**config.mk**
```make
export PLATFORM = asap7
export DESIGN_NAME = serial_subtractor_ctrl
export DESIGN_NICKNAME = d
export VERILOG_FILES = /design/src/rtl/serial_subtractor_ctrl.sv
export SDC_FILE = /design/constraint.sdc
export NUM_CORES = 1
export LEC_CHECK = 0
export ABC_AREA = 1
export ABC_CLOCK_PERIOD_IN_PS = 140
export BUFFER_PORTS_ARGS = -buffer_cell BUFx4_ASAP7_75t_R
export CORE_UTILIZATION = 40
export CORNER = BC
export DETAILED_ROUTE_END_ITERATION = 6
export MAX_ROUTING_LAYER = M5
export PLACE_DENSITY_LB_ADDON = 0.08
export SLEW_MARGIN = 40
export SYNTH_ARGS = -nofsm -noshare
export SYNTH_HDL_FRONTEND = slang
export SYNTH_SLANG_ARGS = --single-unit
```
**constraint.sdc**
```tcl
# times in ps, capacitances in fF
create_clock -name clk -period 140 [get_ports clk]
set_input_delay 7 -clock clk [delete_from_list [all_inputs] [get_ports clk]]
set_output_delay 7 -clock clk [all_outputs]
set_load 1 [all_outputs]
```
**src/rtl/serial_subtractor_ctrl.sv**
```systemverilog
// Bit-serial subtractor with IDLE/SHIFT/DONE control, one bit per cycle.
// Optional unsigned saturation on underflow: define SERIAL_SUB_CLAMP_EN.
module serial_subtractor_ctrl #(
  parameter int WIDTH = 8
) (
  input  logic             clk,
  input  logic             rst_n,
  input  logic             start,
  input  logic [WIDTH-1:0] a,
  input  logic [WIDTH-1:0] b,
  output logic             ready,
  output logic             busy,
  output logic             done,
  output logic [WIDTH-1:0] diff,
  output logic             borrow
);

  localparam int CW = (WIDTH > 2) ? $clog2(WIDTH) : 1;

  typedef enum logic [1:0] {
    IDLE  = 2'd0,
    SHIFT = 2'd1,
    DONE  = 2'd2
  } state_t;

  state_t state;
  state_t state_nx;

  logic [WIDTH-1:0] a_sh;
  logic [WIDTH-1:0] b_sh;
  logic [WIDTH-1:0] r_sh;
  logic [CW-1:0]    cnt;
  logic             bin;

  logic             ai;
  logic             bi;
  logic             x;
  logic             b1;
  logic             b2;
  logic             d;
  logic             bout;
  logic             last;
  logic [WIDTH-1:0] r_nx;
  logic [WIDTH-1:0] diff_nx;

  assign ai   = a_sh[0];
  assign bi   = b_sh[0];
  assign x    = ai ^ bi;
  assign b1   = ~ai & bi;
  assign d    = x ^ bin;
  assign b2   = ~x & bin;
  assign bout = b1 | b2;

  assign last = (cnt == CW'(WIDTH - 1));
  assign r_nx = {d, r_sh[WIDTH-1:1]};

`ifdef SERIAL_SUB_CLAMP_EN
  assign diff_nx = bout ? '0 : r_nx;
`else
  assign diff_nx = r_nx;
`endif

  always_comb begin
    state_nx = state;
    unique case (state)
      IDLE:    if (start) state_nx = SHIFT;
      SHIFT:   if (last) state_nx = DONE;
      DONE:    state_nx = IDLE;
      default: state_nx = IDLE;
    endcase
  end

  always_ff @(posedge clk or negedge rst_n) begin
    if (!rst_n) begin
      state <= IDLE;
    end else begin
      state <= state_nx;
    end
  end

  // Datapath: operands shift right, result fills from the MSB side.
  always_ff @(posedge clk or negedge rst_n) begin
    if (!rst_n) begin
      a_sh   <= '0;
      b_sh   <= '0;
      r_sh   <= '0;
      cnt    <= '0;
      bin    <= 1'b0;
      diff   <= '0;
      borrow <= 1'b0;
    end else begin
      unique case (state)
        IDLE: begin
          if (start) begin
            a_sh <= a;
            b_sh <= b;
            r_sh <= '0;
            cnt  <= '0;
            bin  <= 1'b0;
          end
        end
        SHIFT: begin
          a_sh <= a_sh >> 1;
          b_sh <= b_sh >> 1;
          r_sh <= r_nx;
          bin  <= bout;
          if (last) begin
            cnt    <= '0;
            diff   <= diff_nx;
            borrow <= bout;
          end else begin
            cnt <= cnt + CW'(1);
          end
        end
        default: ;
      endcase
    end
  end

  assign ready = (state == IDLE);
  assign busy  = (state == SHIFT);
  assign done  = (state == DONE);

endmodule

```
Yosys cells after proc, flatten, opt, wreduce, memory -nomap -nowiden --
Index checks and enable logic that the tools add are counted.
Storage, ports and cells: memory bits (writable) 0, memories 0, flip-flop bits (word level) 39, latch bits 0, logic and storage cells 40, ROM bits 0
Cells by class: div/mod/pow operators 0, eq/ne operators 5, add/subtract/negate cells 1, order comparisons 0, $mul 0, reductions and logical operators 5, shifts and indexed selects 0, multiplexer cells 14, bitwise gates (word level) 7
Operators by type and width (number):
- $pmux W8 S2 | 3
- $mux W8 | 3
- $mux W3 | 2
- $pmux W3 S2 | 1
- $reduce_and A2 Y1 | 3
- $mux W2 | 2
- $pmux W2 S2 | 1
- $add A3 B1 Y3 const B | 1
- $eq A3 B3 Y1 const B | 1
- $and A1 B1 Y1 | 2
- $eq A2 B1 Y1 const B | 1
- $eq A2 B2 Y1 const B | 1
- $logic_not A2 Y1 | 1
- $ne A2 B1 Y1 const B | 1
- $ne A2 B2 Y1 const B | 1
- $not A1 Y1 | 2
- $pmux W1 S2 | 1
- $reduce_bool A2 Y1 | 1
- $xor A1 B1 Y1 | 2
- $mux W1 | 1
- $or A1 B1 Y1 | 1

Longest topological paths before layout --
Gate-level depths: netlist of run 1.
depth in word-level cells 5, depth in mapped cells 7

Worst setup path after synthesis of run 1 --
No wires, ideal clock.
kind reg-to-reg, start point reg state[1], end point reg diff[3], stages on the path, launching flop included 8, setup time 15.0 ps, arrival 134.4 ps, data required time 125.0 ps, slack -9.3 ps, cells stage by stage DFFASRHQNx1 BUFx6f INVx6 NOR2x2 INVx6 BUFx12f OAI21x1 NAND2x2
On the way: longest elaborated chain between the ends 2
RTL lines:
- from (decl) | RTL line 26 | state_t state;
- from (signal assigned) | RTL line 77 | state <= state_nx;
- $eq A2 B1 Y1 | RTL line 92 | unique case (state)
- $reduce_and A2 Y1 (no line)
- to (signal assigned) | RTL line 109 | diff <= diff_nx;
- to (decl) | RTL line 14 | output logic [WIDTH-1:0] diff,
Every way passes these cells. A chain may end at the register's enable or synchronous reset.

Worst setup path after layout of run 1 --
start point reg state[1], end point reg b_sh[1]
On the way: longest elaborated chain between the ends 3
RTL lines:
- $eq A2 B1 Y1 / $logic_not A2 Y1 (equally long branches) | RTL line 92
- $reduce_bool A2 Y1 (no line) / $ne A2 B2 Y1 (equally long branches)
- $reduce_and A2 Y1 (no line)
- to (signal assigned) | RTL line 104 | b_sh <= b_sh >> 1;
- to (decl) | RTL line 30 | logic [WIDTH-1:0] b_sh;
Several ways; a longest one is shown, not always the timed one.

==> impl_metrics.py, run 1 <==
metrics = {
    "status": {
        "outcome": "complete, but fails checks",
        "violations": "setup timing",
    },
    "worst_setup_path": {
        "startpoint_type": "flip-flop",
        "endpoint_kind": "flip-flop",
        "arrival_ps": 190,
        "worst-setup-path-type": "reg2reg",
        "cpPeakStageDelay_ps": 61,
        "crit_top_cell": "BUFx10",
        "path_cells": "BUFx10, BUFx10, NAND3x1, NAND2x1, AOI21x1",
        "crit_fanout": 11,
        "required_ps": 167,
        "crit_slowest_cell": "DFFASRHQNx1",
    },
    "pwr": {
        "clock_power_share": 0.076,
        "pwr_density_cell_mw_per_mm2": 60300,
        "fin_total_pwr_mw": 2.82,
        "swShare": 0.447,
        "internal_power_mw": 1.56,
        "pwr-share-comb": 0.625,
        "switchingPower_mw": 1.26,
        "pwr-share-seq": 0.299,
        "leakage_nw": 24.8,
        "ir_worst_vdd_mv": 15.7,
    },
    "floorplanning": {
        "dieArea_um2": 125,
        "core-area_um2": 81.3,
        "chipHeight_um": 11.2,
        "initial_core_util": 0.415,
        "die_w_um": 11.2,
        "rows": 33,
        "io_pins": 31,
    },
    "placement": {
        "gp_congestion": 0.526,
        "hpwl_um": 394,
        "place_ws_ps": -7.04,
        "port_buffers": 30,
        "place_area_um2": 41.3,
    },
    "timing": {
        "tns_ps": -397,
        "slew_headroom": 0.594,
        "timing.hold.ws_ps": 3.86,
        "tightest_slew_ps": 130,
        "setup_slack_ps": -22.4,
        "max_freq_ghz": 6.16,
        "skew_ps": 3.64,
        "min_period_over_period": 1.16,
        "maxSlewViolCount": 0,
        "rsz0062_at_grt": "true",
        "setup_viol": 32,
        "fin_crit_ps": 162,
        "final-hold-violation-count": 0,
    },
    "yosys": {
        "synth_top_area_cell": "DFFASRHQNx1",
        "synth_fa_ha_area_frac": 0.00604,
        "synth_compound_area_frac": 0.187,
        "synth_warnings": 1,
        "yosysUniqueCellTypes": 24,
        "synth_comb_area_leader": "simple AND/OR/NAND/NOR gates",
        "synth_top_cell_area_share": 0.427,
        "synth_area_leaders": "DFFASRHQNx1 (43%), NAND3x1 (11%), OAI21x1 (8.6%)",
        "avgSynthCellArea_um2": 0.144,
        "ys_seq_elements": 38,
        "synth.cell_area_um2": 33.8,
        "yosysSeqAreaShare": 0.427,
        "synthCells": 235,
        "synth-simple-area-share": 0.247,
        "synthXorXnorAreaFrac": 0.00475,
    },
    "cells_and_area": {
        "diodes": 0,
        "final_common_cell": "INVx1",
        "fin_area_um2": 46.8,
        "fin_nets": 374,
        "multi_input_area_um2": 16.2,
        "drive_above_1_share": 0.327,
        "seq_area_um2": 14.4,
        "syn2layout_area_growth_pct": 38.6,
        "nFillCells": 459,
        "layout_common_cells": "INVx1 (50), DFFASRHQNx1 (38), TIEHIx1 (38)",
    },
    "clock_tree": {
        "cts_root_buffer": "BUFx2",
        "cts_buffers": 5,
        "clk_latency_ps": 40,
        "numClockSinks": 38,
        "cts_max_path_buffers": 2,
        "htreeDepth": 2,
        "cts_tree": "done",
        "cts.clk_slew.worst_paths_ps": 28,
    },
    "global_routing": {
        "grt_max_degree": 39,
        "grt_usage": 0.0806,
        "grt_pass1_wl_mm": 1.01,
        "grt_pass1_vias": 2253,
        "overflow": 0,
    },
    "drt": {
        "dr_total_vias": 2218,
        "ant_nets": 0,
        "vias_per_cell": 5.27,
        "drt-initial-drc-count": 31,
        "wl_per_cell_um": 1.36,
        "drc": 0,
        "dr.pass1.iters": 3,
        "wirelength_um": 574,
    },
    "run": {
        "drv_cap": 0,
    },
    "hold_path": {
        "hp-class": "in2reg",
    },
}
[worst paths after layout]
kind / slack [ps] / cells past startpoint / startpoint / to
max in group asynchronous: 100 / 3 / rst_n / cnt[0]
worst max-delay path: -22 / 5 / state[1] / b_sh[1]
worst min-delay path: 4 / 5 / b[7] / b_sh[7]
worst min register to register: 37 / 1 / r_sh[7] / r_sh[6]
min in group asynchronous: 11 / 3 / rst_n / a_sh[4]
worst max register to register: -22 / 5 / state[1] / b_sh[1]
[timing repair]
action	4_1_cts	5_1_grt
pin swaps	12	4
setup endpoints to repair	32	41
gates cloned	2	1
setup buffers	10	1
hold buffers	22	0
gates resized for setup	28	12
hold endpoints to repair	58	0
[synthesized netlist by cell type (all sizes together)]
cell type and instances:
TIEHI 1, NOR2 19, BUF 15, FA 1, NAND3 23, XNOR2 1, INV 53, OAI21 25
OA21 1, AO21 1, OAI22 10, NAND2 29, AND2 1, DFFASRHQN 38, AND3 1, NOR3 1
AOI21 15
[state kept, by name, summed over array words and instances (netlist names)]
register / cells
state: 2
r_sh: 7
diff: 8
bin: 1
borrow: 1
cnt: 3
a_sh: 8
b_sh: 8
[kinds of logic (layout without fill, tap and decap cells)]
| family | count (synthesis) | in the layout |
|---|---|---|
| AOI/OAI and AO/OA | 52 | 52 |
| xor gates and xnor gates | 1 | 1 |
| adders and majority gates | 1 | 1 |
| buffers and inverters | 68 | 151 |
| DFF | 38 | 38 |
| other | 1 | 38 |
| and+or+nand+nor | 74 | 74 |
[critical path: cells and delay by family (launching register included)]
kind	cells	cell delay (ps)
simple gates	2	28
buf+inv	2	47
flops	1	60
compound gates	1	9
[metal layers]
layer	vias up	wire, um	global-route usage
M7	-	0	-
M6	0	0	-
M4	20	33	0.0140
M3	72	295	0.127
M2	1214	224	0.137
M1	912	-	-
M5	0	20	0.0229
[per-stage QoR]
stage,utilization,instances
6_report,0.576,421
5_1_grt,0.576,421
4_1_cts,0.564,420
3_5_place_dp,0.508,378
3_3_place_gp,0.508,378
2_1_floorplan,-,272
[power by group through the flow]
stage,Sequential (mW),Clock [mW],Combinational (mW)
6_report,0.844,0.215,1.77
5_1_grt,0.857,0.231,1.85
4_1_cts,0.837,0.220,1.71
3_5_place_dp,0.844,0,1.48
3_3_place_gp,0.845,0,1.47
2_1_floorplan,0.813,0,1.24
[cell type report]
cell class | instances | area share
clock buffers | 5 | 0.00779
clock inverters | 3 | 0.00530
inverters | 53 | 0.0545
multi-input cells | 128 | 0.347
flip-flops and latches | 38 | 0.308
well taps | 66 | 0.0411
tie cells | 38 | 0.0355
repair buffers | 87 | 0.193
repair inverters | 3 | 0.00779
Power figures use the tool's default switching activity.
==> run 2: changes to the inputs <==
TNS_END_PERCENT = 10   (was default)
==> run 2 against run 1 <==
  * The run still ends with setup timing unresolved
  * Critical path depth decreased by 2
  * Total power increased by 0.94%
  * Final cell count increased by 1.2%
  * Flip-flop and latch count unchanged
  * Global-route usage increased by 0.38 points
  * Register-to-register slack about the same
  * Critical path type is now reg2out
  * Largest cell class unchanged
  * Largest power group unchanged
==> impl_metrics.py, run 2 (synthesis results as in run 1) <==
metrics = {
    "worst_setup_path": {
        "startpoint_type": "flip-flop",
        "crit_slowest_cell": "DFFASRHQNx1",
        "r2r-start": "state[0]",
        "cpLargestDelayFamily": "flip-flops",
        "required_ps": 133,
        "worst-setup-path-type": "reg2out",
        "cpPeakStageDelay_ps": 61,
        "critical_path_buf_inv_count": 2,
        "endpoint_kind": "output port",
        "crit_start": "state[1]",
        "crit_fanout": 5,
        "path_cells": "BUFx10, AND2x4, BUFx6f",
        "arrival_ps": 155,
    },
    "drt": {
        "vias_per_cell": 5.25,
        "ant_nets": 0,
        "wl_per_cell_um": 1.38,
        "wl_m4_um": 22,
        "drc": 0,
        "m3_length_um": 313,
        "dr_total_vias": 2236,
        "m2_length_um": 232,
        "drt-initial-drc-count": 64,
        "dr.pass1.iters": 3,
        "wirelength_um": 587,
    },
    "cells_and_area": {
        "diodes": 0,
        "final_core_utilization": 0.573,
        "fin_nets": 379,
        "drive_above_1_share": 0.325,
        "final_common_cell": "INVx1",
        "syn2layout_area_growth_pct": 38.0,
        "layout_common_cells": "INVx1 (49), DFFASRHQNx1 (38), TIEHIx1 (38)",
        "layout_top_registers": "a_sh (8), b_sh (8), diff (8)",
    },
    "clock_tree": {
        "htreeDepth": 2,
        "clk_latency_ps": 39,
        "cts_max_path_buffers": 2,
        "cts.clk_slew.worst_paths_ps": 26,
        "cts_tree": "done",
        "cts_buffers": 5,
        "numClockSinks": 38,
        "cts_root_buffer": "BUFx2",
    },
    "timing": {
        "rsz0062_at_grt": "true",
        "tightest_slew_ps": 141,
        "slew_headroom": 0.558,
        "setup_slack_ps": -22.5,
        "skew_ps": 3.25,
        "final-hold-violation-count": 0,
        "fin_crit_ps": 162,
        "timing.hold.ws_ps": 2.90,
        "min_period_over_period": 1.16,
        "maxSlewViolCount": 0,
        "max_freq_ghz": 6.15,
        "setup_viol": 39,
    },
    "floorplanning": {
        "io_pins": 31,
        "rows": 33,
        "core-area_um2": 81.3,
        "initial_core_util": 0.415,
        "die_w_um": 11.2,
        "dieArea_um2": 125,
        "chipHeight_um": 11.2,
    },
    "hold_path": {
        "hold_path.startpoint": "start",
        "hp-class": "in2reg",
    },
    "global_routing": {
        "grt_usage": 0.0844,
        "grt_max_degree": 39,
        "grt_pass1_vias": 2225,
        "grt_pass1_wl_mm": 1.04,
        "overflow": 0,
    },
    "placement": {
        "gp_congestion": 0.546,
        "port_buffers": 30,
        "hpwl_um": 406,
        "place_ws_ps": -9.37,
    },
    "status": {
        "outcome": "complete, but fails checks",
        "violations": "setup timing",
    },
    "pwr": {
        "leakage_nw": 24.9,
        "fin_total_pwr_mw": 2.85,
        "ir_worst_vdd_mv": 14.6,
        "pwr_density_cell_mw_per_mm2": 61200,
    },
    "run": {
        "drv_cap": 0,
    },
}
==> run 2: cell type report <==
class | instances | area, um^2
inverter | 53 | 2.55
fill | 498 | 34.7
tie | 38 | 1.66
multi-input combinational | 128 | 15.4
timing repair buffer | 95 | 9.78
sequential | 38 | 14.4
tap | 66 | 1.92
clock buffer | 8 | 0.846
==> run 2: final timing paths <==
check	to	cells after the start	slack, ps
min	state[0]	4	3
max reg2reg	a_sh[1]	7	-21
max	ready	3	-22
min in group asynchronous	a_sh[6]	3	8
min reg2reg	r_sh[1]	1	38
max in group asynchronous	diff[5]	3	94
==> run 2: worst min-delay path, delay by kind of cell <==
kind	cells	cell delay, ps
buffers and inverters	2	30
and+or+nand+nor	2	18
==> run 2: through the flow <==
step	instance area, um^2	std cells	TNS (ps)
after floorplan	35.4	272	-70.9
after global placement	42.0	384	-78.5
after detailed placement	42.0	384	-102
after CTS	46.4	425	-547
after global routing	46.6	426	-712
final	46.6	426	-548
==> run 2: what timing repair did <==
item,in CTS,in global routing
hold buffers,21,0
hold endpoints to repair,58,0
pin swaps,11,1
resized for setup,23,3
endpoints found under the setup margin,35,40
setup buffers,12,1
==> run 2: per-layer routing <==
layer  global-route usage  vias up  share of wire
M2                  0.141     1230           0.40
M3                  0.137       58           0.53
M1                      -      929              -
M5                 0.0182        0          0.031
M4                 0.0188       19          0.037
M6                      -        0              0
M7                      -        -              0
==> run 2: power breakdown <==
| group | total, mW | internal, mW | switching [mW] |
|---|---|---|---|
| Combinational | 1.75 | 0.842 | 0.905 |
| Clock | 0.276 | 0.138 | 0.139 |
| Sequential | 0.828 | 0.676 | 0.151 |
| Total | 2.85 | 1.66 | 1.19 |
==> run 3: changes to the inputs <==
CELL_PAD_IN_SITES_DETAIL_PLACEMENT = 0   (was default)
CELL_PAD_IN_SITES_GLOBAL_PLACEMENT = 1   (was default)
==> run 3 against run 2 <==
  * The flow still finishes with violations (setup timing)
  * Via count increased by 1.7%
  * Non-clock buffer count fell by 3
  * Sequential share of layout area increased by 0.43 points
  * Sequential power shrank 0.7%
  * Die area stayed put
  * Clock power is essentially flat
  * Clock skew increased by 0.23 ps
  * Largest power group unchanged
  * Highest routed layer unchanged
==> impl_metrics.py, run 3 (synthesis results as in run 1) <==
metrics = {
    "status": {
        "violations": "setup timing",
        "outcome": "complete, but fails checks",
    },
    "clock_tree": {
        "cts_tree": "done",
        "htreeDepth": 2,
        "cts_root_buffer": "BUFx2",
        "clk_latency_ps": 39,
        "numClockSinks": 38,
        "cts_buffers": 5,
        "cts.clk_slew.worst_paths_ps": 26,
        "cts_max_path_buffers": 2,
    },
    "pwr": {
        "leakage_nw": 24.2,
        "pwr-share-seq": 0.295,
        "swShare": 0.419,
        "switchingPower_mw": 1.17,
        "clock_power_share": 0.098,
        "internal_power_mw": 1.62,
        "ir_worst_vdd_mv": 13.7,
        "pwr-share-comb": 0.607,
        "pwr_density_cell_mw_per_mm2": 60600,
    },
    "timing": {
        "setup_slack_ps": -17.0,
        "max_freq_ghz": 6.37,
        "timing.hold.ws_ps": 5.82,
        "slew_headroom": 0.613,
        "fin_crit_ps": 157,
        "skew_ps": 3.47,
        "final-hold-violation-count": 0,
        "tightest_slew_ps": 124,
        "maxSlewViolCount": 0,
        "setup_viol": 38,
        "rsz0062_at_grt": "true",
        "min_period_over_period": 1.12,
        "tns_ps": -354,
    },
    "drt": {
        "m2_length_um": 226,
        "dr_total_vias": 2275,
        "wl_m4_um": 37,
        "drt-initial-drc-count": 30,
        "wl_per_cell_um": 1.37,
        "dr.pass1.iters": 3,
        "m3_length_um": 298,
        "vias_per_cell": 5.38,
        "ant_nets": 0,
        "drc": 0,
        "wirelength_um": 579,
    },
    "worst_setup_path": {
        "endpoint_kind": "flip-flop",
        "arrival_ps": 182,
        "startpoint_type": "flip-flop",
        "crit_fanout": 18,
        "required_ps": 165,
        "worst-setup-path-type": "reg2reg",
    },
    "placement": {
        "hpwl_um": 396,
        "dpl.cell_count": 379,
        "port_buffers": 30,
        "gp_congestion": 0.539,
    },
    "cells_and_area": {
        "diodes": 0,
        "final_common_cell": "INVx1",
        "layout_top_registers": "a_sh (8), b_sh (8), diff (8)",
        "layout_common_cells": "INVx1 (50), DFFASRHQNx1 (38), TIEHIx1 (38)",
        "syn2layout_area_growth_pct": 36.1,
        "fin_nets": 376,
        "layoutNonFillerInstCount": 423,
        "drive_above_1_share": 0.308,
        "nFillCells": 469,
    },
    "global_routing": {
        "grt_pass1_wl_um": 990,
        "grt_usage": 0.0807,
        "overflow": 0,
        "grt_pass1_vias": 2186,
        "grt_max_degree": 39,
    },
    "floorplanning": {
        "die_w_um": 11.2,
        "io_pins": 31,
        "core-area_um2": 81.3,
        "chipHeight_um": 11.2,
        "initial_core_util": 0.415,
        "dieArea_um2": 125,
        "rows": 33,
    },
    "hold_path": {
        "hp-class": "in2reg",
    },
    "run": {
        "drv_cap": 0,
    },
}
-- run 3: timing repair --
| action | CTS | global route |
|---|---|---|
| hold buffers | 21 | 0 |
| setup buffers | 13 | 3 |
| pin swaps | 3 | 2 |
| gates resized for setup | 18 | 5 |
| gates cloned | 0 | 0 |
| endpoints found under the setup margin | 30 | 41 |
| hold endpoints to repair | 58 | 0 |
-- run 3: stage by stage --
step	utilization	area (um^2)	power (mW)	setup WS (ps)
5_1_grt	0.565	46.0	2.90	-20.9
4_1_cts	0.560	45.6	2.78	-17.2
3_5_place_dp	0.510	41.5	2.35	-7.64
2_1_floorplan	-	35.4	2.02	-8.35
6_report	0.565	46.0	2.79	-17.0
3_3_place_gp	0.510	41.5	2.35	-6.67
-- run 3: final cells by class --
| type | instances | area [um^2] | share of cell area |
|---|---|---|---|
| Timing Repair Buffer | 92 | 9.42 | 0.205 |
| Inverter | 53 | 2.52 | 0.0549 |
| Tap cell | 66 | 1.92 | 0.0419 |
| Multi-Input combinational cell | 128 | 15.2 | 0.330 |
| Clock buffer | 8 | 0.846 | 0.0184 |
| Tie cell | 38 | 1.66 | 0.0362 |
| Sequential cell | 38 | 14.4 | 0.313 |
-- run 3: path summary, 6_finish.rpt --
check	startpoint	end	slack, ps	depth (start not counted)
hold reg to reg	r_sh[7]	r_sh[6]	35	1
setup reg to reg	state[1]	r_sh[2]	-17	7
hold / removal	start	cnt[2]	6	5
max in group asynchronous	rst_n	r_sh[4]	99	3
min in group asynchronous	rst_n	a_sh[4]	16	3
setup / recovery	state[1]	r_sh[2]	-17	7
-- run 3: power by group through the flow --
stage | Clock (mW) | Combinational, mW | Sequential, mW
6_report | 0.273 | 1.69 | 0.822
3_3_place_gp | 0 | 1.50 | 0.843
5_1_grt | 0.289 | 1.77 | 0.835
3_5_place_dp | 0 | 1.51 | 0.844
4_1_cts | 0.280 | 1.67 | 0.825
2_1_floorplan | 0 | 1.21 | 0.813
-- run 3: metal layers --
metal / vias to the layer above / GRT usage / share of wire
M1: 924 / - / -
M2: 1239 / 0.136 / 0.39
M3: 93 / 0.129 / 0.51
M4: 19 / 0.0188 / 0.064
M6: 0 / - / 0
M5: 0 / 0.0162 / 0.028
M7: - / - / 0
-- run 3: critical path, stage by stage (launching register included) --
cell	delay (ps)
DFFASRHQNx1	48
BUFx3	19
INVx6	6
NOR2x2	8
BUFx3	17
INVx8	10
BUFx4f	19
OAI22x1	10
